This run uses the ASAP7 PDK with modified .lib files. The gates' delay, capacitance and power values were changed, so the results differ from those of the original ASAP7. The other PDK files (.lef, .gds, wire RC) are unchanged.

==> src/rtl/io_pkg.sv <==
// Shared types and helpers for the button-event conditioning block.
package io_pkg;

    typedef enum logic [1:0] {
        RPT_IDLE,
        RPT_DELAY,
        RPT_REPEAT
    } rpt_state_e;

    function automatic int cnt_w(input int n);
        return $clog2(n + 1);
    endfunction

endpackage

==> src/rtl/io_button_events_if.sv <==
// Pin-side levels in, single-cycle clock-domain events out.
interface io_button_events_if #(
    parameter int N_CH = 4
);
    logic [N_CH-1:0] buttons;
    logic [N_CH-1:0] repeat_en;
    logic [N_CH-1:0] button_pulse;
    logic [N_CH-1:0] button_release;
    logic [N_CH-1:0] button_held;

    modport master (
        output buttons, repeat_en,
        input  button_pulse, button_release, button_held
    );

    modport slave (
        input  buttons, repeat_en,
        output button_pulse, button_release, button_held
    );
endinterface

==> src/rtl/io_button_channel.sv <==
// One button channel: synchroniser, debounce filter, press/release edges
// and hold-to-repeat pulse train.
module io_button_channel
    import io_pkg::*;
#(
    parameter int SYNC_LEN      = 2,
    parameter int DEBOUNCE_CYC  = 4,
    parameter int REPEAT_DELAY  = 20,
    parameter int REPEAT_PERIOD = 8
) (
    input  logic clk,
    input  logic rst_n,
    input  logic button,
    input  logic repeat_en,
    output logic pulse,
    output logic rel,
    output logic held
);
    localparam int RMAX = (REPEAT_DELAY > REPEAT_PERIOD) ? REPEAT_DELAY : REPEAT_PERIOD;
    localparam int DW   = cnt_w(DEBOUNCE_CYC);
    localparam int RW   = cnt_w(RMAX);
    localparam logic [DW-1:0] DLAST = DW'(DEBOUNCE_CYC - 1);
    localparam logic [RW-1:0] RDLY  = RW'(REPEAT_DELAY);
    localparam logic [RW-1:0] RPER  = RW'(REPEAT_PERIOD);

    logic [SYNC_LEN-1:0] sync_q, sync_d;
    logic [DW-1:0]       dcnt_q, dcnt_d;
    logic [RW-1:0]       rcnt_q, rcnt_d;
    logic                held_q, held_d;
    logic                pulse_q, pulse_d;
    logic                rel_q, rel_d;
    rpt_state_e          state_q, state_d;
    logic                sync_s, rise, fall, fire;

    always_ff @(posedge clk or negedge rst_n) begin
        if (!rst_n) begin
            sync_q  <= '0;
            dcnt_q  <= '0;
            rcnt_q  <= '0;
            held_q  <= 1'b0;
            pulse_q <= 1'b0;
            rel_q   <= 1'b0;
            state_q <= RPT_IDLE;
        end else begin
            sync_q  <= sync_d;
            dcnt_q  <= dcnt_d;
            rcnt_q  <= rcnt_d;
            held_q  <= held_d;
            pulse_q <= pulse_d;
            rel_q   <= rel_d;
            state_q <= state_d;
        end
    end

    always_comb begin
        sync_d  = {sync_q[SYNC_LEN-2:0], button};
        sync_s  = sync_q[SYNC_LEN-1];
        held_d  = held_q;
        dcnt_d  = '0;
        rise    = 1'b0;
        fall    = 1'b0;
        fire    = 1'b0;
        state_d = state_q;
        rcnt_d  = rcnt_q;

        // Any sample agreeing with the held level restarts the mismatch count.
        if (sync_s != held_q) begin
            if (dcnt_q == DLAST) begin
                held_d = sync_s;
                rise   = sync_s;
                fall   = !sync_s;
            end else begin
                dcnt_d = dcnt_q + DW'(1);
            end
        end

        // A release or a dropped enable silences any repeat due this cycle.
        if (fall || !repeat_en) begin
            state_d = RPT_IDLE;
            rcnt_d  = '0;
        end else begin
            unique case (state_q)
                RPT_IDLE: begin
                    if (rise || held_q) begin
                        state_d = RPT_DELAY;
                        rcnt_d  = RW'(1);
                    end
                end
                RPT_DELAY: begin
                    if (rcnt_q == RDLY) begin
                        fire    = 1'b1;
                        state_d = RPT_REPEAT;
                        rcnt_d  = RW'(1);
                    end else begin
                        rcnt_d = rcnt_q + RW'(1);
                    end
                end
                RPT_REPEAT: begin
                    if (rcnt_q == RPER) begin
                        fire   = 1'b1;
                        rcnt_d = RW'(1);
                    end else begin
                        rcnt_d = rcnt_q + RW'(1);
                    end
                end
                default: begin
                    state_d = RPT_IDLE;
                    rcnt_d  = '0;
                end
            endcase
        end

        pulse_d = rise | fire;
        rel_d   = fall;
    end

    assign pulse = pulse_q;
    assign rel   = rel_q;
    assign held  = held_q;

endmodule

==> src/rtl/io_button_events.sv <==
// N_CH independent button conditioners turning raw pin levels into
// debounced levels and single-cycle press/release/repeat pulses.
module io_button_events
    import io_pkg::*;
#(
    parameter int N_CH          = 4,
    parameter int SYNC_LEN      = 2,
    parameter int DEBOUNCE_CYC  = 4,
    parameter int REPEAT_DELAY  = 20,
    parameter int REPEAT_PERIOD = 8
) (
    input  logic                clk,
    input  logic                rst_n,
    io_button_events_if.slave   bus
);
    logic [N_CH-1:0] pulse_w, rel_w, held_w;

    for (genvar i = 0; i < N_CH; i++) begin : g_ch
        io_button_channel #(
            .SYNC_LEN      (SYNC_LEN),
            .DEBOUNCE_CYC  (DEBOUNCE_CYC),
            .REPEAT_DELAY  (REPEAT_DELAY),
            .REPEAT_PERIOD (REPEAT_PERIOD)
        ) u_ch (
            .clk       (clk),
            .rst_n     (rst_n),
            .button    (bus.buttons[i]),
            .repeat_en (bus.repeat_en[i]),
            .pulse     (pulse_w[i]),
            .rel       (rel_w[i]),
            .held      (held_w[i])
        );
    end

    assign bus.button_pulse   = pulse_w;
    assign bus.button_release = rel_w;
    assign bus.button_held    = held_w;

endmodule

==> src/flat_wrapper.sv <==
// flat-port wrapper written by rule: the top's interface ports become plain ports
module io_button_events_flat import io_pkg::*;
#(
    parameter int N_CH          = 4,
    parameter int SYNC_LEN      = 2,
    parameter int DEBOUNCE_CYC  = 4,
    parameter int REPEAT_DELAY  = 20,
    parameter int REPEAT_PERIOD = 8
)
  (clk, rst_n, bus_buttons, bus_repeat_en, bus_button_pulse, bus_button_release, bus_button_held);
  io_button_events_if #(.N_CH(N_CH)) bus_i ();
  input  logic clk;
  input  logic rst_n;
  input wire logic [$bits(bus_i.buttons)-1:0] bus_buttons;
  input wire logic [$bits(bus_i.repeat_en)-1:0] bus_repeat_en;
  output wire logic [$bits(bus_i.button_pulse)-1:0] bus_button_pulse;
  output wire logic [$bits(bus_i.button_release)-1:0] bus_button_release;
  output wire logic [$bits(bus_i.button_held)-1:0] bus_button_held;
  assign bus_i.buttons = bus_buttons;
  assign bus_i.repeat_en = bus_repeat_en;
  assign bus_button_pulse = bus_i.button_pulse;
  assign bus_button_release = bus_i.button_release;
  assign bus_button_held = bus_i.button_held;
  io_button_events #(.N_CH(N_CH), .SYNC_LEN(SYNC_LEN), .DEBOUNCE_CYC(DEBOUNCE_CYC), .REPEAT_DELAY(REPEAT_DELAY), .REPEAT_PERIOD(REPEAT_PERIOD)) u_core (.clk(clk), .rst_n(rst_n), .bus(bus_i));
endmodule
==> config.mk <==
export PLATFORM = asap7
export DESIGN_NAME = io_button_events_flat
export DESIGN_NICKNAME = d
export VERILOG_FILES = /design/src/rtl/io_pkg.sv /design/src/rtl/io_button_events_if.sv /design/src/rtl/io_button_channel.sv /design/src/rtl/io_button_events.sv /design/src/flat_wrapper.sv
export SDC_FILE = /design/constraint.sdc
export NUM_CORES = 1
export LEC_CHECK = 0
export ABC_AREA = 1
export BC_NLDM_LIB_FILES = /design/modified/asap7sc7p5t_AO_RVT_FF_nldm_211120.lib /design/modified/asap7sc7p5t_INVBUF_RVT_FF_nldm_220122.lib /design/modified/asap7sc7p5t_OA_RVT_FF_nldm_211120.lib /design/modified/asap7sc7p5t_SIMPLE_RVT_FF_nldm_211120.lib /design/modified/asap7sc7p5t_SEQ_RVT_FF_nldm_220123.lib
export BUFFER_PORTS_ARGS = -buffer_cell BUFx2_ASAP7_75t_R
export CAP_MARGIN = 0
export CORE_ASPECT_RATIO = 0.9
export CORE_UTILIZATION = 27
export CORNER = BC
export DETAILED_ROUTE_END_ITERATION = 10
export HOLD_SLACK_MARGIN = 5.0
export PLACE_DENSITY_LB_ADDON = 0.05
export SKIP_LAST_GASP = 1
export SYNTH_ARGS = -nofsm -noshare
export SYNTH_HDL_FRONTEND = slang
export SYNTH_SLANG_ARGS = --single-unit
==> constraint.sdc <==
# times in ps, capacitances in fF
create_clock -name clk -period 150 [get_ports clk]
set_input_delay 7.5 -clock clk [delete_from_list [all_inputs] [get_ports clk]]
set_output_delay 7.5 -clock clk [all_outputs]
set_load 1 [all_outputs]
==> asap7_excerpts/config.mk <==
# Some lines of asap7/config.mk
# The design's config.mk overrides what is set with ?=.
export DONT_USE_CELLS          = *x1p*_ASAP7* *xp*_ASAP7*
export DONT_USE_CELLS          += SDF* ICG*
export MIN_ROUTING_LAYER       ?= M2
export MIN_CLK_ROUTING_LAYER   ?= M4
export MAX_ROUTING_LAYER       ?= M7
==> asap7_excerpts/tech.lef <==
# Some lines of asap7/lef/asap7_tech_1x_201209.lef
LAYER M2
  TYPE ROUTING ;
  DIRECTION HORIZONTAL ;
  WIDTH 0.018 ;
  PITCH 0.045 0.036 ;
END M2
LAYER M3
  TYPE ROUTING ;
  DIRECTION VERTICAL ;
  PITCH 0.036 ;
  WIDTH 0.018 ;
END M3
LAYER M4
  TYPE ROUTING ;
  DIRECTION HORIZONTAL ;
  PITCH 0.048 ;
  WIDTH 0.024 ;
END M4
LAYER M5
  TYPE ROUTING ;
  DIRECTION VERTICAL ;
  PITCH 0.048 ;
  WIDTH 0.024 ;
END M5
LAYER M6
  TYPE ROUTING ;
  DIRECTION HORIZONTAL ;
  PITCH 0.064 ;
  WIDTH 0.032 ;
END M6
LAYER M7
  TYPE ROUTING ;
  DIRECTION VERTICAL ;
  PITCH 0.064 ;
  WIDTH 0.032 ;
  TYPE ROUTING ;
  DIRECTION VERTICAL ;
END M7
# Some lines of asap7/lef/asap7sc7p5t_28_R_1x_220121a.lef
SITE asap7sc7p5t
  CLASS CORE ;
  SIZE 0.054 BY 0.270 ;
END asap7sc7p5t
==> asap7_excerpts/setRC.tcl <==
# Some lines of asap7/setRC.tcl
# kohm/um and fF/um, for estimates until the routed wires are extracted.
set_layer_rc -layer M2 -resistance 4.62311E-02 -capacitance 1.84542E-01
set_layer_rc -layer M3 -resistance 3.63251E-02 -capacitance 1.53955E-01
set_layer_rc -layer M4 -resistance 2.03083E-02 -capacitance 1.89434E-01
set_layer_rc -layer M5 -resistance 1.93005E-02 -capacitance 1.71593E-01
set_layer_rc -layer M6 -resistance 1.18619E-02 -capacitance 1.76146E-01
set_layer_rc -layer M7 -resistance 1.25311E-02 -capacitance 1.47030E-01
set_wire_rc -signal -resistance 3.23151E-02 -capacitance 1.73323E-01
set_wire_rc -clock -resistance 5.13971E-02 -capacitance 1.44549E-01
==> asap7_excerpts/modified/cells.lib <==
/* Modified .lib (not the original ASAP7 values) */
/* An excerpt, not the whole library; the values are the modified ones that the flow read. Cells:
   for some kinds of gate, the type with the most instances after synthesis (run 1). It also covers
   part of the worst setup path after synthesis (run 1). Delay tables are given for some arcs of
   that path, cut to the rows and columns near its slews and loads. Of an arc's conditions, only
   those that set its delay on the path are kept. Further tables are examples, with their first few
   index points only. Units and nominal conditions, the same in each file, are given once. Other
   cells, attributes and tables are omitted. */
/* /design/modified/asap7sc7p5t_AO_RVT_FF_nldm_211120.lib (modified) */
library (asap7sc7p5t_AO_RVT_FF_nldm_211120) {
  delay_model : table_lookup;
  capacitive_load_unit (1,ff);
  leakage_power_unit : "1pW";
  time_unit : "1ps";
  voltage_unit : "1V";
  nom_voltage : 0.77;
  lu_table_template (delay_template_7x7_x1) {
    variable_1 : input_net_transition;
    variable_2 : total_output_net_capacitance;
  }
  cell (AOI21x1_ASAP7_75t_R) {
    area : 0.11664;
    leakage_power () {
      value : 119.573;
    }
    pin (Y) {
      direction : output;
      function : "(!A1 * !B) + (!A2 * !B)";
      max_capacitance : 23.04;
      timing () {
        related_pin : "B";
        timing_sense : negative_unate;
        timing_type : combinational;
        when : "(A1 * !A2)";
        cell_fall (delay_template_7x7_x1) {
          index_1 ("10, 20, 40");
          index_2 ("1.44, 2.88");
          values ( \
            "8.36571, 11.114", \
            "10.6023, 14.0761", \
            "13.5522, 18.2005" \
          );
        }
      }
    }
    pin (A1) {
      direction : input;
      capacitance : 1.46295;
      rise_capacitance : 1.44347;
      fall_capacitance : 1.46295;
    }
    pin (A2) {
      direction : input;
      capacitance : 1.28593;
      rise_capacitance : 1.28483;
      fall_capacitance : 1.28593;
    }
    pin (B) {
      direction : input;
      capacitance : 1.46511;
      rise_capacitance : 1.46511;
      fall_capacitance : 1.46217;
    }
  }
}
/* /design/modified/asap7sc7p5t_INVBUF_RVT_FF_nldm_220122.lib (modified) */
library (asap7sc7p5t_INVBUF_RVT_FF_nldm_211120) {
  lu_table_template (delay_template_7x7_x1) {
    variable_1 : input_net_transition;
    variable_2 : total_output_net_capacitance;
  }
  power_lut_template (power_template_7x7_x1) {
    variable_1 : input_transition_time;
    variable_2 : total_output_net_capacitance;
  }
  cell (BUFx2_ASAP7_75t_R) {
    area : 0.0729;
    leakage_power () {
      value : 209.618;
    }
    pin (Y) {
      direction : output;
      function : "A";
      max_capacitance : 92.16;
      timing () {
        related_pin : "A";
        timing_sense : positive_unate;
        timing_type : combinational;
        cell_rise (delay_template_7x7_x1) {
          index_1 ("5, 10");
          index_2 ("1.44, 2.88, 5.76");
          values ( \
            "8.72644, 10.2991, 13.0879", \
            "9.775, 11.3437, 14.1341" \
          );
        }
      }
    }
    pin (A) {
      direction : input;
      capacitance : 0.502027;
      rise_capacitance : 0.502027;
      fall_capacitance : 0.501734;
    }
  }
  cell (INVx1_ASAP7_75t_R) {
    area : 0.04374;
    leakage_power () {
      value : 52.1859;
    }
    pin (Y) {
      direction : output;
      function : "!A";
      max_capacitance : 46.08;
      timing () {
        related_pin : "A";
        timing_sense : negative_unate;
        timing_type : combinational;
        cell_rise (delay_template_7x7_x1) {
          index_1 ("10, 20, 40");
          index_2 ("1.44, 2.88, 5.76");
          values ( \
            "7.98289, 11.4553, 18.3709", \
            "10.5147, 14.6276, 21.5469", \
            "14.0014, 19.511, 27.8538" \
          );
        }
      }
      internal_power () {
        related_pin : "A";
        rise_power (power_template_7x7_x1) {
          index_1 ("5, 10");
          index_2 ("0.72, 1.44, 2.88");
          values ( \
            "0.179531, 0.1849, 0.189306", \
            "0.172858, 0.176089, 0.17936" \
          );
        }
      }
    }
    pin (A) {
      direction : input;
      capacitance : 0.594833;
      rise_capacitance : 0.5948;
      fall_capacitance : 0.594833;
    }
  }
}
/* /design/modified/asap7sc7p5t_OA_RVT_FF_nldm_211120.lib (modified) */
library (asap7sc7p5t_OA_RVT_FF_nldm_211120) {
  lu_table_template (delay_template_7x7_x1) {
    variable_1 : input_net_transition;
    variable_2 : total_output_net_capacitance;
  }
  cell (OAI21x1_ASAP7_75t_R) {
    area : 0.11664;
    leakage_power () {
      value : 175.823;
    }
    pin (Y) {
      direction : output;
      function : "(!A1 * !A2) + (!B)";
      max_capacitance : 46.08;
      timing () {
        related_pin : "A1";
        timing_sense : negative_unate;
        timing_type : combinational;
        cell_rise (delay_template_7x7_x1) {
          index_1 ("5, 10");
          index_2 ("0.72, 1.44, 2.88");
          values ( \
            "9.91133, 12.4021, 17.2211", \
            "11.8684, 14.32, 19.1538" \
          );
        }
      }
    }
    pin (A1) {
      direction : input;
      capacitance : 1.01615;
      rise_capacitance : 1.01615;
      fall_capacitance : 1.00443;
    }
    pin (A2) {
      direction : input;
      capacitance : 0.884714;
      rise_capacitance : 0.88364;
      fall_capacitance : 0.884714;
    }
    pin (B) {
      direction : input;
      capacitance : 1.13069;
      rise_capacitance : 1.13018;
      fall_capacitance : 1.13069;
    }
  }
}
/* /design/modified/asap7sc7p5t_SIMPLE_RVT_FF_nldm_211120.lib (modified) */
library (asap7sc7p5t_SIMPLE_RVT_FF_nldm_250407) {
  lu_table_template (delay_template_7x7) {
    variable_1 : input_net_transition;
    variable_2 : total_output_net_capacitance;
  }
  power_lut_template (power_template_7x7) {
    variable_1 : input_transition_time;
    variable_2 : total_output_net_capacitance;
  }
  cell (AND3x1_ASAP7_75t_R) {
    area : 0.08748;
    cell_leakage_power : 84.4718;
    leakage_power () {
      value : 84.4718;
    }
    pin (Y) {
      direction : output;
      function : "(A * B * C)";
      max_capacitance : 46.08;
      timing () {
        related_pin : "A";
        timing_sense : positive_unate;
        timing_type : combinational;
        cell_rise (delay_template_7x7) {
          index_1 ("5, 10");
          index_2 ("0.72, 1.44, 2.88");
          values ( \
            "16.5154, 19.1996, 23.783", \
            "17.8321, 20.5013, 25.0776" \
          );
        }
      }
    }
    pin (A) {
      direction : input;
      capacitance : 0.653322;
      rise_capacitance : 0.652422;
      fall_capacitance : 0.653322;
    }
    pin (B) {
      direction : input;
      capacitance : 0.612447;
      rise_capacitance : 0.612447;
      fall_capacitance : 0.601276;
    }
    pin (C) {
      direction : input;
      capacitance : 0.645417;
      rise_capacitance : 0.645417;
      fall_capacitance : 0.633478;
    }
  }
  cell (NAND2x1_ASAP7_75t_R) {
    area : 0.08748;
    cell_leakage_power : 122.678;
    leakage_power () {
      value : 122.678;
    }
    pin (Y) {
      direction : output;
      function : "(!A) + (!B)";
      max_capacitance : 46.08;
      timing () {
        related_pin : "A";
        timing_sense : negative_unate;
        timing_type : combinational;
        cell_rise (delay_template_7x7) {
          index_1 ("5, 10, 20");
          index_2 ("0.72, 1.44");
          values ( \
            "8.99573, 11.3184", \
            "10.897, 13.2335", \
            "14.2614, 17.0414" \
          );
        }
      }
    }
    pin (A) {
      direction : input;
      capacitance : 1.01424;
      rise_capacitance : 1.01424;
      fall_capacitance : 0.982591;
    }
    pin (B) {
      direction : input;
      capacitance : 1.01572;
      rise_capacitance : 1.0142;
      fall_capacitance : 1.01572;
    }
  }
  cell (NOR2x1_ASAP7_75t_R) {
    area : 0.08748;
    cell_leakage_power : 92.6633;
    leakage_power () {
      value : 92.6633;
    }
    pin (Y) {
      direction : output;
      function : "(!A * !B)";
      max_capacitance : 46.08;
      timing () {
        related_pin : "A";
        timing_sense : negative_unate;
        timing_type : combinational;
        cell_rise (delay_template_7x7) {
          index_1 ("5, 10");
          index_2 ("0.72, 1.44, 2.88, 5.76");
          values ( \
            "5.01103, 6.40619, 9.13493, 14.5292", \
            "5.91112, 7.35081, 10.0932, 15.5048" \
          );
        }
      }
      internal_power () {
        related_pin : "B";
        rise_power (power_template_7x7) {
          index_1 ("5, 10");
          index_2 ("0.72, 1.44, 2.88");
          values ( \
            "0.559466, 0.572395, 0.582794", \
            "0.545091, 0.555813, 0.569943" \
          );
        }
      }
    }
    pin (A) {
      direction : input;
      capacitance : 0.871552;
      rise_capacitance : 0.8422;
      fall_capacitance : 0.871552;
    }
    pin (B) {
      direction : input;
      capacitance : 0.883352;
      rise_capacitance : 0.883352;
      fall_capacitance : 0.881784;
    }
  }
  cell (TIEHIx1_ASAP7_75t_R) {
    area : 0.04374;
    cell_leakage_power : 1.15889;
    leakage_power () {
      value : 1.15889;
    }
    pin (H) {
      direction : output;
      function : "1";
    }
  }
  cell (XOR2x2_ASAP7_75t_R) {
    area : 0.16038;
    cell_leakage_power : 397.454;
    leakage_power () {
      value : 397.454;
    }
    pin (Y) {
      direction : output;
      function : "(A * !B) + (!A * B)";
      max_capacitance : 92.16;
      timing () {
        related_pin : "A";
        timing_sense : non_unate;
        timing_type : combinational;
        cell_rise (delay_template_7x7) {
          index_1 ("5, 10, 20");
          index_2 ("1.44, 2.88");
          values ( \
            "26.9915, 30.0124", \
            "28.7061, 31.7317", \
            "31.6879, 34.7161" \
          );
        }
      }
    }
    pin (A) {
      direction : input;
      capacitance : 1.15516;
      rise_capacitance : 1.06571;
      fall_capacitance : 1.15516;
    }
    pin (B) {
      direction : input;
      capacitance : 1.25482;
      rise_capacitance : 1.25482;
      fall_capacitance : 1.24723;
    }
  }
}
/* /design/modified/asap7sc7p5t_SEQ_RVT_FF_nldm_220123.lib (modified) */
library (asap7sc7p5t_SEQ_RVT_FF_nldm_220123) {
  lu_table_template (delay_template_7x7) {
    variable_1 : input_net_transition;
    variable_2 : total_output_net_capacitance;
  }
  power_lut_template (passive_power_template_7x1) {
    variable_1 : input_transition_time;
  }
  cell (DFFASRHQNx1_ASAP7_75t_R) {
    area : 0.37908;
    leakage_power () {
      value : 244.059;
    }
    pin (QN) {
      direction : output;
      function : "IQN";
      max_capacitance : 46.08;
      timing () {
        related_pin : "CLK";
        timing_sense : non_unate;
        timing_type : rising_edge;
        cell_fall (delay_template_7x7) {
          index_1 ("5, 10, 20");
          index_2 ("2.88, 5.76");
          values ( \
            "41.6134, 50.187", \
            "42.9821, 51.5532", \
            "45.4782, 54.0497" \
          );
        }
      }
    }
    pin (CLK) {
      direction : input;
      capacitance : 0.437742;
      rise_capacitance : 0.437742;
      fall_capacitance : 0.437573;
      internal_power () {
        when : "(!D * !RESETN * !SETN * !QN)";
        rise_power (passive_power_template_7x1) {
          index_1 ("5, 10, 20");
          values ( \
            "0.35457, 0.34944, 0.34447" \
          );
        }
      }
    }
    pin (D) {
      direction : input;
      capacitance : 0.542383;
      rise_capacitance : 0.542383;
      fall_capacitance : 0.539845;
    }
    pin (RESETN) {
      direction : input;
      capacitance : 0.698531;
      rise_capacitance : 0.698531;
      fall_capacitance : 0.696264;
    }
    pin (SETN) {
      direction : input;
      capacitance : 1.01308;
      rise_capacitance : 1.01104;
      fall_capacitance : 1.01308;
    }
    ff (IQN,IQNN) {
      clear : "!SETN";
      clocked_on : "CLK";
      next_state : "!D";
      preset : "!RESETN";
    }
  }
}
(results with the modified .lib)
# --- Use of the excerpt's cells after synthesis (run 1) ---
synth_cell_usage:
  columns: ["lib_cell", "count", "total_area_um2"]
  rows:
  - ["NOR2x1", 153, 13.384]
  - ["INVx1", 88, 3.849]
  - ["DFFASRHQNx1", 60, 22.745]
  - ["NAND2x1", 22, 1.925]
  - ["BUFx2", 20, 1.458]
  - ["AND3x1", 13, 1.137]
  - ["XOR2x2", 8, 1.283]
  - ["AOI21x1", 8, 0.933]
  - ["OAI21x1", 2, 0.233]
  - ["TIEHIx1", 1, 0.044]
  - ["other types (13)", 116, 14.434]
  - ["all cells", 491, 61.426]

# --- Cell delays on the worst setup path before layout (run 1) ---
# OpenSTA, ideal clock, no wires.
synth_path_start:
  kind: "reg-to-reg"
  launch_clk_at_ps: 0.0
synth_path_arcs:
  columns: ["lib_cell", "arc", "edge_in_out", "input_slew_ps", "fanout", "load_fF", "cell_delay_ps", "out_arrival_ps"]
  rows:
  - ["DFFASRHQNx1", "CLK -> QN", "rise -> fall", 0.0, 5, 4.40, 44.8, 44.8]
  - ["INVx1", "A -> Y", "fall -> rise", 30.3, 2, 1.73, 13.3, 58.0]
  - ["NOR2x1", "B -> Y", "rise -> fall", 16.3, 2, 1.23, 7.2, 65.2]
  - ["INVx1", "A -> Y", "fall -> rise", 11.7, 2, 2.31, 10.6, 75.8]
  - ["AOI21x1", "B -> Y", "rise -> fall", 15.0, 2, 1.75, 10.2, 86.0]
  - ["NOR2x1", "B -> Y", "fall -> rise", 16.5, 1, 1.78, 8.8, 94.8]
  - ["NOR2x2", "B -> Y", "rise -> fall", 11.7, 3, 2.87, 7.0, 101.7]
  - ["NOR2x1", "A -> Y", "fall -> rise", 9.0, 2, 1.77, 7.8, 109.5]
  - ["NOR2x1", "B -> Y", "rise -> fall", 11.1, 1, 1.78, 7.4, 117.0]
  - ["NOR2x2", "B -> Y", "fall -> rise", 11.0, 1, 0.54, 4.6, 121.6]
synth_capture:
  t_arrival_ps: 121.6
  required_time_ps: 137.1
  setup_slack_ps: 15.5

(results with the modified .lib)
==> results.ini, run 1 <==
[routing]
route.m3.wl_microns = 433
drcViolationCount = 0
wl_per_cell_microns = 1.34
routed_via_density = 5.04
first_pass_iters = 4
vias = 3575
postRouteAntennaNets = 0
routed_m2_length_microns = 449
routed_wl_microns = 948
drt_first_iter_violations = 45
detailroute.wirelength.m4_microns = 42

[worst_setup_path]
critPathTopFamily = flip-flops
worstSetupStartpoint = u_core.g_ch[3].u_ch.state_q[1]$_DFFE_PN0P_
cpPeakStageDelay_ps = 45
critical_path_required_ps = 168
worstSetupEndpointType = flop
regToRegStartpoint = u_core.g_ch[3].u_ch.state_q[1]$_DFFE_PN0P_
r2r_setup_slack_ps = 11
worst_setup_path_start_kind = flop
ff2ff_path_depth = 9
worstPathMaxFanout = 4
worst_path_most_repeated_cell = NOR2x1
terminus_of_the_critical_flop_to_flop_path = u_core.g_ch[3].u_ch.state_q[0]$_DFFE_PN0P_
worst-setup-path-type = flop to flop
arrival_ps = 158
crit_path_cell_trace = INVx1, NOR2x1, INVx1, AOI21x1, NOR2x1, NOR2x2, NOR2x1, NOR2x1, NOR2x2
cp.depth = 9
endpoint = u_core.g_ch[3].u_ch.state_q[0]$_DFFE_PN0P_
cp_slowest_cell = DFFASRHQNx1
path_buf_inv = 2

[timing]
rsz0062_at_grt = no
worstMarginPinSlew_ps = 76.0
slew_viol_final = 0
hold_viol_final = 0
final_min_period_over_clock_period_pct = 93.0
total_negative_setup_slack_ps = 0
skew_ps = 2.48
timing.slew.headroom_pct = 76.3
setup_viol = 0
period_needed_ps = 139
maxClockFrequency_mhz = 7170

[clock_network]
clkLatencyLatePin_ps = 32
numClockSinks = 60
cts.clk_slew.worst_paths_ps = 11
cts-root-buf = BUFx4
number_of_cells_upsized_or_downsized_after_cts = 0
postCtsSetupRepairBufs = 0
cts_hold_buf = 25
clock_tree.htree_level_count = 3
tritoncts = done
cts.path.max_buffers = 2
cts-buffers-inserted = 9

[place]
io_buffers = 21
dp_hpwl_microns = 705
gp_routability_congestion = 0.526

[worst_hold_path]
worst_hold_path_type = input pin to asynchronous set/reset pin

[synth]
synth_area_leaders = DFFASRHQNx1 (37%), NOR2x1 (22%), NOR3x1 (7.3%), INVx1 (6.3%), NOR2x2 (5.9%)
ys_seq_area_share_pct = 37.0
syn-cell-area_sq_um = 61.4
yosys_warnings = 1
netlist-cell-type-count = 23
synth.cells.most_frequent = NOR2x1 (153), INVx1 (88), DFFASRHQNx1 (60)
synthDominantAreaCellType = DFFASRHQNx1
synth_cells = 491
syn_avg_cell_area_sq_um = 0.125
post-synth-top-count-cell = NOR2x1
ys_seq_elements = 60
synth-main-ff-cell = DFFASRHQNx1
synth-async-reset-ratio_pct = 100
netlist.area_leader.share_pct = 37.0

[die]
core_region_area_sq_um = 222
floorplan.die.width_microns = 17.9
std_cell_rows = 52
die_area_sq_um = 292
die_y_microns = 16.3
num_io_pins = 22
floorplan.initialDensity_pct = 27.7

[power]
pwr_density_cell_mw_per_mm2 = 36800
p_leak_nw = 62.8
maximum_ir_drop_on_the_vdd_rail_v = 0.00770

[global_routing]
first_global_vias = 3458
global_route.usage.total_pct = 4.34
grt_first_pass_wirelength_microns = 1620
pin_count_of_the_biggest_net_entering_global_routing = 34
final_global_route_overflow_total = 0

[outcome]
run_status = finished clean

[flow_run]
drv.max_cap_violation_count = 0

[layout]
final_core_utilization_pct = 32.3
syn_to_final_growth_pct = 16.8
antennaDiodeCount = 0
final_layout_size_suffix_gt1_share_pct = 27.6
num-nets-final = 610

## report_power, final
group	internal [W]	switching [W]	leakage [nW]
logic	0.000511	0.000830	51.8
registers	0.000715	0.000157	8.28
clock network	0.000186	0.000243	2.72
## cell families (layout without fill, tap and decap cells)
family                    count (synthesis)  in the layout  share of synthesized area (%)
AOI/OAI and AO/OA                        12             12                           2.42
xor gates and xnor gates                  8              8                           2.09
buffers and inverters                   145            200                           12.6
DFF                                      60             60                           37.0
other                                     1             60                         0.0712
and+or+nand+nor                         265            265                           45.8
## layout make-up
cell class	count	area [sq um]
Fill cell	1098	150
Multi-Input combinational cell	285	30.9
Sequential cell	60	22.7
Inverter	122	6.01
Timing Repair Buffer	62	4.75
Tap cell	104	3.03
Tie cell	60	2.62
Clock buffer	10	1.09
Clock inverter	6	0.569
## through the flow
| stage | hold WS, ps | instances | power (W) | worst slack, ps | cell area (sq um) |
|---|---|---|---|---|---|
| floorplan | -7.54 | 550 | 0.00207 | 15.5 | 64.0 |
| global placement | 6.10 | 668 | 0.00223 | 11.5 | 68.2 |
| detailed placement | 6.09 | 668 | 0.00223 | 13.4 | 68.2 |
| CTS | 6.09 | 709 | 0.00268 | 10.8 | 71.7 |
| global route | 6.14 | 709 | 0.00278 | 4.27 | 71.7 |
| finish | 6.68 | 709 | 0.00264 | 10.5 | 71.7 |
## routing by layer
layer | GRT usage (%) | part of all wire, %
M2 | 10.2 | 47
M3 | 7.96 | 46
M4 | 1.77 | 4.4
M5 | 1.36 | 2.3
M6 | 0 | 0
M7 | 0 | 0
## layout by cell type (no fill, tap or decap), types with 2 or more instances in the layout
master       instances
INVx1               88
INVx4                5
AND2x2              10
OAI21x1              2
NAND2x2              7
NOR3x2               5
NOR2x2              25
INVx3                5
NOR2x1             153
AOI21x1              8
DFFASRHQNx1         60
BUFx3               16
INVx5                4
AND4x1               2
XOR2x2               8
TIEHIx1             60
BUFx4                9
AND3x1              13
BUFx2               46
NAND2x1             22
INVx2               26
NOR3x1              28
## worst min path at each step
stage,end,slack (ps),cells after the start
2_1_floorplan,u_core.g_ch[0].u_ch.dcnt_q[0]$_DFF_PN0_,-8,0
3_5_place_dp,u_core.g_ch[1].u_ch.sync_q[0]$_DFF_PN0_,6,1
4_1_cts,u_core.g_ch[1].u_ch.rcnt_q[3]$_DFFE_PN0P_,6,5
3_3_place_gp,u_core.g_ch[0].u_ch.sync_q[0]$_DFF_PN0_,6,1
5_1_grt,u_core.g_ch[1].u_ch.rcnt_q[3]$_DFFE_PN0P_,6,5
6_report,u_core.g_ch[1].u_ch.rcnt_q[3]$_DFFE_PN0P_,7,5
## flip-flops by register name (all words and copies together) (netlist names)
name and flops:
u_core.g_ch.u_ch.dcnt_q 12, u_core.g_ch.u_ch.held 4, u_core.g_ch.u_ch.rcnt_q 20, u_core.g_ch.u_ch.pulse 4, u_core.g_ch.u_ch.rel 4, u_core.g_ch.u_ch.sync_q 8, u_core.g_ch.u_ch.state_q 8
## worst min-delay path: cells and delay by family
kind / cells / cell delay, ps
buffers and inverters: 5 / 46
No activity file was read; power rests on OpenSTA's default activity.
==> inputs of run 2 (changes only) <==
--- a/config.mk
+++ b/config.mk
@@ -15,7 +15,10 @@
 export DETAILED_ROUTE_END_ITERATION = 10
 export HOLD_SLACK_MARGIN = 5.0
 export PLACE_DENSITY_LB_ADDON = 0.05
+export RECOVER_POWER = 25
+export SKIP_CTS_REPAIR_TIMING = 1
 export SKIP_LAST_GASP = 1
+export SLEW_MARGIN = 20
 export SYNTH_ARGS = -nofsm -noshare
 export SYNTH_HDL_FRONTEND = slang
 export SYNTH_SLANG_ARGS = --single-unit
(results with the modified .lib)
==> results.ini, run 2 (synthesized netlist as in run 1, its figures left out) <==
[worst_setup_path]
worst_setup_path_start_kind = flop  ; unchanged
worst-setup-path-type = flop to flop  ; unchanged
worstSetupEndpointType = flop  ; unchanged
critical_path_required_ps = 168  ; about the same
worstPathMaxFanout = 4  ; unchanged
arrival_ps = 158  ; about the same

[layout]
final_core_utilization_pct = 32.2  ; was 32.3%
registers.top_by_ff_count = u_core.g_ch.u_ch.rcnt_q  ; unchanged
layout_commonest_cell = NOR2x1  ; unchanged
layout_common_cells = NOR2x1 (153), INVx1 (88), DFFASRHQNx1 (60), TIEHIx1 (60), BUFx2 (47)  ; was NOR2x1 (153), INVx1 (88), DFFASRHQNx1 (60), TIEHIx1 (60), BUFx2 (46)
syn_to_final_growth_pct = 16.6  ; was 16.8%
antennaDiodeCount = 0  ; unchanged
largest_reg_flops = 20  ; unchanged
final_layout_size_suffix_gt1_share_pct = 27.5  ; was 27.6%
num-nets-final = 609  ; was 610
biggestRegsByFlops = u_core.g_ch.u_ch.rcnt_q x20, u_core.g_ch.u_ch.dcnt_q x12  ; unchanged

[timing]
maxClockFrequency_mhz = 7170  ; about the same
rsz0062_at_grt = no  ; unchanged
slew_viol_final = 0  ; unchanged
period_needed_ps = 139  ; about the same
hold_viol_final = 0  ; unchanged
setup_viol = 0  ; unchanged
timing.slew.headroom_pct = 74.0  ; was 76.3%
total_negative_setup_slack_ps = 0  ; unchanged
skew_ps = 2.50  ; was 2.48 ps
final_min_period_over_clock_period_pct = 93.0  ; about the same
worstMarginPinSlew_ps = 83.1  ; was 76.0 ps

[routing]
wl_per_cell_microns = 1.33  ; was 1.34 microns
vias = 3579  ; was 3575
postRouteAntennaNets = 0  ; unchanged
routed_wl_microns = 944  ; was 948 microns
routed_via_density = 5.06  ; was 5.04
drcViolationCount = 0  ; unchanged
drt_first_iter_violations = 50  ; was 45
first_pass_iters = 3  ; was 4

[clock_network]
clock_tree.htree_level_count = 3  ; unchanged
cts.clk_slew.worst_paths_ps = 12  ; was 11 ps
cts.path.max_buffers = 2  ; unchanged
cts-root-buf = BUFx4  ; unchanged
clkLatencyLatePin_ps = 32  ; about the same
tritoncts = done  ; unchanged
numClockSinks = 60  ; unchanged
cts-buffers-inserted = 9  ; unchanged

[die]
floorplan.die.width_microns = 17.9  ; unchanged
num_io_pins = 22  ; unchanged
floorplan.initialDensity_pct = 27.7  ; unchanged
die_area_sq_um = 292  ; unchanged
core_region_area_sq_um = 222  ; unchanged
die_y_microns = 16.3  ; unchanged
std_cell_rows = 52  ; unchanged

[place]
dp_hpwl_microns = 705  ; unchanged
io_buffers = 21  ; unchanged
gp_routability_congestion = 0.526  ; unchanged

[power]
p_leak_nw = 62.5  ; was 62.8 nW
pwr_density_cell_mw_per_mm2 = 36900  ; was 36800 mW/mm^2
maximum_ir_drop_on_the_vdd_rail_v = 0.00770  ; about the same

[global_routing]
final_global_route_overflow_total = 0  ; unchanged
grt_first_pass_wirelength_microns = 1570  ; was 1620 microns
first_global_vias = 3353  ; was 3458
pin_count_of_the_biggest_net_entering_global_routing = 36  ; was 34
global_route.usage.total_pct = 4.22  ; was 4.34%

[flow_run]
drv.max_cap_violation_count = 0  ; unchanged

[worst_hold_path]
worst_hold_path_type = input pin to flop  ; was input pin to asynchronous set/reset pin

[outcome]
run_status = finished clean  ; unchanged

[run 2: changes by cell type in the layout (fill, tap and decap cells not counted), sizes merged]
cell,change
BUF,-1
[run 2: report_power, final]
group	switching (W)	internal, W	leakage (nW)	total (W)
clock network	0.000244	0.000186	2.72	0.000429
logic	0.000829	0.000510	51.5	0.00134
registers	0.000157	0.000715	8.28	0.000872
total	0.00123	0.00141	62.5	0.00264
[run 2: critical path: stages (launching register included)]
cell	delay, ps
DFFASRHQNx1	45
INVx1	13
NOR2x1	8
INVx1	10
AOI21x1	11
NOR2x1	10
NOR2x2	7
NOR2x1	8
NOR2x1	8
NOR2x2	5
[run 2: metrics by stage]
stage                     cell area, sq um  instances  total power (W)  setup slack (ps)  hold slack (ps)
final                                 71.6        708          0.00264              10.5             5.51
after global routing                  71.6        708          0.00278              4.27             5.10
after CTS                             69.9        684          0.00267              10.8            -29.6
after detailed placement              68.2        668          0.00223              13.4             6.09
after global placement                68.2        668          0.00223              11.5             6.10
after floorplan                       64.0        550          0.00207              15.5            -7.54
[run 2: path summary, 6_finish.rpt]
| path | startpoint | end | slack (ps) | cells after the start |
|---|---|---|---|---|
| setup / recovery | u_core.g_ch[3].u_ch.state_q[1]$_DFFE_PN0P_ | u_core.g_ch[3].u_ch.state_q[0]$_DFFE_PN0P_ | 11 | 9 |
| max in group asynchronous | rst_n | u_core.g_ch[3].u_ch.state_q[0]$_DFFE_PN0P_ | 112 | 5 |
| hold / removal | bus_repeat_en[0] | u_core.g_ch[0].u_ch.state_q[0]$_DFFE_PN0P_ | 6 | 5 |
| hold reg to reg | u_core.g_ch[3].u_ch.sync_q[0]$_DFF_PN0_ | u_core.g_ch[3].u_ch.sync_q[1]$_DFF_PN0_ | 27 | 1 |
| setup reg to reg | u_core.g_ch[3].u_ch.state_q[1]$_DFFE_PN0P_ | u_core.g_ch[3].u_ch.state_q[0]$_DFFE_PN0P_ | 11 | 9 |
| min in group asynchronous | rst_n | u_core.g_ch[1].u_ch.rcnt_q[3]$_DFFE_PN0P_ | 9 | 5 |
[run 2: metal layers]
layer | track usage [%] | wire, microns | part of all wire (%)
M2 | 10.1 | 440 | 47
M4 | 1.77 | 44 | 4.7
M6 | 0 | 0 | 0
M5 | 1.36 | 22 | 2.3
M7 | 0 | 0 | 0
M3 | 7.58 | 436 | 46
[run 2: area by class of cell]
class                      count  area, sq um
clock buffer                  10         1.09
clock inverter                 6        0.569
fill                        1101          151
inverter                     122         6.01
multi-input combinational    285         30.9
sequential                    60         22.7
tap                          104         3.03
tie                           60         2.62
timing repair buffer          61         4.65
==> inputs of run 3 (changes only) <==
--- a/config.mk
+++ b/config.mk
@@ -5,7 +5,6 @@
 export SDC_FILE = /design/constraint.sdc
 export NUM_CORES = 1
 export LEC_CHECK = 0
-export ABC_AREA = 1
 export BC_NLDM_LIB_FILES = /design/modified/asap7sc7p5t_AO_RVT_FF_nldm_211120.lib /design/modified/asap7sc7p5t_INVBUF_RVT_FF_nldm_220122.lib /design/modified/asap7sc7p5t_OA_RVT_FF_nldm_211120.lib /design/modified/asap7sc7p5t_SIMPLE_RVT_FF_nldm_211120.lib /design/modified/asap7sc7p5t_SEQ_RVT_FF_nldm_220123.lib
 export BUFFER_PORTS_ARGS = -buffer_cell BUFx2_ASAP7_75t_R
 export CAP_MARGIN = 0
(results with the modified .lib)
==> results.ini, run 3 <==
[outcome]
run_status = finished, violations left  ; was finished clean
violations = setup timing

[timing]
rsz0062_at_grt = yes  ; was no
fin_hold_ws_ps = 9.18  ; was 5.51 ps
timing.slew.headroom_pct = 75.7  ; was 74.0%
worstMarginPinSlew_ps = 77.8  ; was 83.1 ps
final_min_period_over_clock_period_pct = 112  ; was 93.0%
final_critical_path_setup_slack_ps = -17.3  ; was 10.5 ps
setup_viol = 15  ; was 0
total_negative_setup_slack_ps = -161  ; was 0 ps
maxClockFrequency_mhz = 5980  ; was 7170 MHz
skew_ps = 1.81  ; was 2.50 ps
period_needed_ps = 167  ; was 139 ps
hold_viol_final = 0  ; unchanged
slew_viol_final = 0  ; unchanged

[global_routing]
final_global_route_overflow_total = 0  ; unchanged
global_route.usage.total_pct = 4.93  ; was 4.22%
grt_first_pass_wirelength_microns = 1430  ; was 1570 microns
pin_count_of_the_biggest_net_entering_global_routing = 35  ; was 36
first_global_vias = 3154  ; was 3353

[clock_network]
cts.path.max_buffers = 2  ; unchanged
numClockSinks = 60  ; unchanged
tritoncts = done  ; unchanged
clock_tree.htree_level_count = 3  ; unchanged
clkLatencyLatePin_ps = 30  ; was 32 ps
cts-buffers-inserted = 9  ; unchanged
cts.clk_slew.worst_paths_ps = 10  ; was 12 ps
cts-root-buf = BUFx4  ; unchanged

[synth]
syn-cell-area_sq_um = 47.1  ; was 61.4 sq um
synth-main-ff-cell = DFFASRHQNx1  ; unchanged
synth_area_leaders = DFFASRHQNx1 (48%), INVx1 (4.6%), NOR2x1 (4.6%), AND2x2 (4.5%), OA211x2 (3.7%)  ; was DFFASRHQNx1 (37%), NOR2x1 (22%), NOR3x1 (7.3%), INVx1 (6.3%), NOR2x2 (5.9%)
synth-async-reset-ratio_pct = 100  ; unchanged
synth_cells = 328  ; was 491
netlist.area_leader.share_pct = 48.3  ; was 37.0%
post-synth-top-count-cell = DFFASRHQNx1  ; was NOR2x1
yosys_warnings = 1  ; unchanged
ys_seq_elements = 60  ; unchanged
netlist-cell-type-count = 36  ; was 23
synthDominantAreaCellType = DFFASRHQNx1  ; unchanged
synth-compound-area-share_pct = 14.6  ; was 2.42%
ys_seq_area_share_pct = 48.3  ; was 37.0%
syn_avg_cell_area_sq_um = 0.144  ; was 0.125 sq um
synth.cells.most_frequent = DFFASRHQNx1 (60), INVx1 (50), NOR2x1 (25)  ; was NOR2x1 (153), INVx1 (88), DFFASRHQNx1 (60)
share_of_synthesized_cell_area_in_full_adder_half_adder_and_majority_cells_pct = 0.557  ; was 0%
largest_family_of_logic_cells_by_synthesized_area = simple AND/OR/NAND/NOR gates  ; unchanged
synthXorXnorAreaFrac_pct = 3.06  ; was 2.09%
yosys.area_share.simple_pct = 24.4  ; was 45.8%

[die]
num_io_pins = 22  ; unchanged
std_cell_rows = 46  ; was 52
floorplan.die.width_microns = 15.9  ; was 17.9 microns
floorplan.initialDensity_pct = 27.3  ; was 27.7%
die_y_microns = 14.5  ; was 16.3 microns
die_area_sq_um = 231  ; was 292 sq um
core_region_area_sq_um = 172  ; was 222 sq um

[layout]
final_layout_size_suffix_gt1_share_pct = 48.8  ; was 27.5%
registers.top_by_ff_count = u_core.g_ch.u_ch.rcnt_q  ; unchanged
layout_common_cells = BUFx3 (98), DFFASRHQNx1 (60), TIEHIx1 (60)  ; was NOR2x1 (153), INVx1 (88), DFFASRHQNx1 (60), TIEHIx1 (60), BUFx2 (47)
antennaDiodeCount = 0  ; unchanged
largest_reg_flops = 20  ; unchanged
num-nets-final = 529  ; was 609
biggestRegsByFlops = u_core.g_ch.u_ch.rcnt_q x20, u_core.g_ch.u_ch.dcnt_q x12  ; unchanged
layout_commonest_cell = BUFx3  ; was NOR2x1
syn_to_final_growth_pct = 36.8  ; was 16.6%

[worst_setup_path]
worstSetupStartpoint = u_core.g_ch[2].u_ch.rcnt_q[0]$_DFFE_PN0P_  ; was u_core.g_ch[3].u_ch.state_q[1]$_DFFE_PN0P_
worst_setup_path_start_kind = flop  ; unchanged
worst-setup-path-type = flop to flop  ; unchanged
critical_path_required_ps = 176  ; was 168 ps
arrival_ps = 193  ; was 158 ps
worstSetupEndpointType = flop  ; unchanged
worstPathMaxFanout = 3  ; was 4
regToRegStartpoint = u_core.g_ch[2].u_ch.rcnt_q[0]$_DFFE_PN0P_  ; was u_core.g_ch[3].u_ch.state_q[1]$_DFFE_PN0P_

[power]
p_leak_nw = 69.2  ; was 62.5 nW
pwr_density_cell_mw_per_mm2 = 27700  ; was 36900 mW/mm^2
maximum_ir_drop_on_the_vdd_rail_v = 0.00540  ; was 0.00770 V

[routing]
vias = 3463  ; was 3579
route.m3.wl_microns = 426  ; was 436 microns
wl_per_cell_microns = 1.47  ; was 1.33 microns
drcViolationCount = 0  ; unchanged
first_pass_iters = 2  ; was 3
drt_first_iter_violations = 49  ; was 50
routed_wl_microns = 903  ; was 944 microns
routed_via_density = 5.63  ; was 5.06
postRouteAntennaNets = 0  ; unchanged
detailroute.wirelength.m4_microns = 51  ; was 44 microns
routed_m2_length_microns = 403  ; was 440 microns

[worst_hold_path]
worst_hold_path_type = input pin to flop  ; unchanged
hold_path_startpoint = bus_repeat_en[3]  ; was bus_repeat_en[0]

[place]
dp_hpwl_microns = 661  ; was 705 microns
gp_routability_congestion = 0.533  ; was 0.526
io_buffers = 21  ; unchanged

[flow_run]
drv.max_cap_violation_count = 0  ; unchanged

[run 3: changes by cell type after synthesis, sizes merged, moves of 7 or more]
cell	delta
NOR2	-153
AO21	+17
NAND2	-18
OA211	+15
AND2	+14
OA21	+10
NOR3	-29
OR2	+10
OR3	+7
AND4	+12
OR4	+9
INV	-71
[run 3: metal layers]
layer | track usage [%] | vias to the layer above | part of all wire (%)
M1 | - | 1416 | -
M2 | 11.3 | 1927 | 45
M3 | 9.26 | 100 | 47
M4 | 2.13 | 20 | 5.6
M5 | 1.51 | 0 | 2.3
M6 | 0 | 0 | 0
M7 | 0 | - | 0
[run 3: per-stage QoR]
| step | worst slack (ps) | utilization, % | total power (W) | instances | instance area [sq um] |
|---|---|---|---|---|---|
| after floorplan | -24.8 | - | 0.00116 | 387 | 49.8 |
| after global placement | -13.6 | 34.8 | 0.00138 | 565 | 60.0 |
| after detailed placement | -15.6 | 34.8 | 0.00138 | 565 | 60.0 |
| after CTS | -17.7 | 35.7 | 0.00177 | 580 | 61.5 |
| after global routing | -20.7 | 37.4 | 0.00186 | 615 | 64.5 |
| final | -17.3 | 37.4 | 0.00178 | 615 | 64.5 |
[run 3: cells by family after synthesis]
family / after synthesis
simple gates: 119
xor+xnor: 9
buf+inv: 76
fa+ha+maj: 2
other cells: 1
flops: 60
compound gates: 61
[run 3: power by group]
group	total, W	switching, W	internal [W]
combinational	0.000751	0.000340	0.000411
clock	0.000384	0.000207	0.000178
sequential	0.000648	0.0000522	0.000596
[run 3: worst paths after layout]
path / to / slack, ps / cells past startpoint
max reg2reg: u_core.g_ch[2].u_ch.rcnt_q[3]$_DFFE_PN0P_ / -17 / 5
min in group asynchronous: u_core.g_ch[2].u_ch.rcnt_q[4]$_DFFE_PN0P_ / 11 / 5
min reg2reg: u_core.g_ch[3].u_ch.sync_q[1]$_DFF_PN0_ / 27 / 1
max in group asynchronous: u_core.g_ch[3].u_ch.dcnt_q[0]$_DFF_PN0_ / 114 / 6
min: u_core.g_ch[3].u_ch.rcnt_q[0]$_DFFE_PN0P_ / 9 / 5
max: u_core.g_ch[2].u_ch.rcnt_q[3]$_DFFE_PN0P_ / -17 / 5
[run 3: cell type report]
type / count / area, sq um
clock inverters: 4 / 0.306
inverters: 51 / 2.29
well taps: 92 / 2.68
flip-flops and latches: 60 / 22.7
fillers: 889 / 108
tie cells: 60 / 2.62
clock buffers: 11 / 1.17
multi-input cells: 191 / 20.5
repair buffers: 146 / 12.1
[run 3: critical path: stages (launching register included)]
cell         delay [ps]
DFFASRHQNx1          43
NAND2x2               9
OR4x2                35
AO22x2               22
OA211x2              34
AO21x2               19
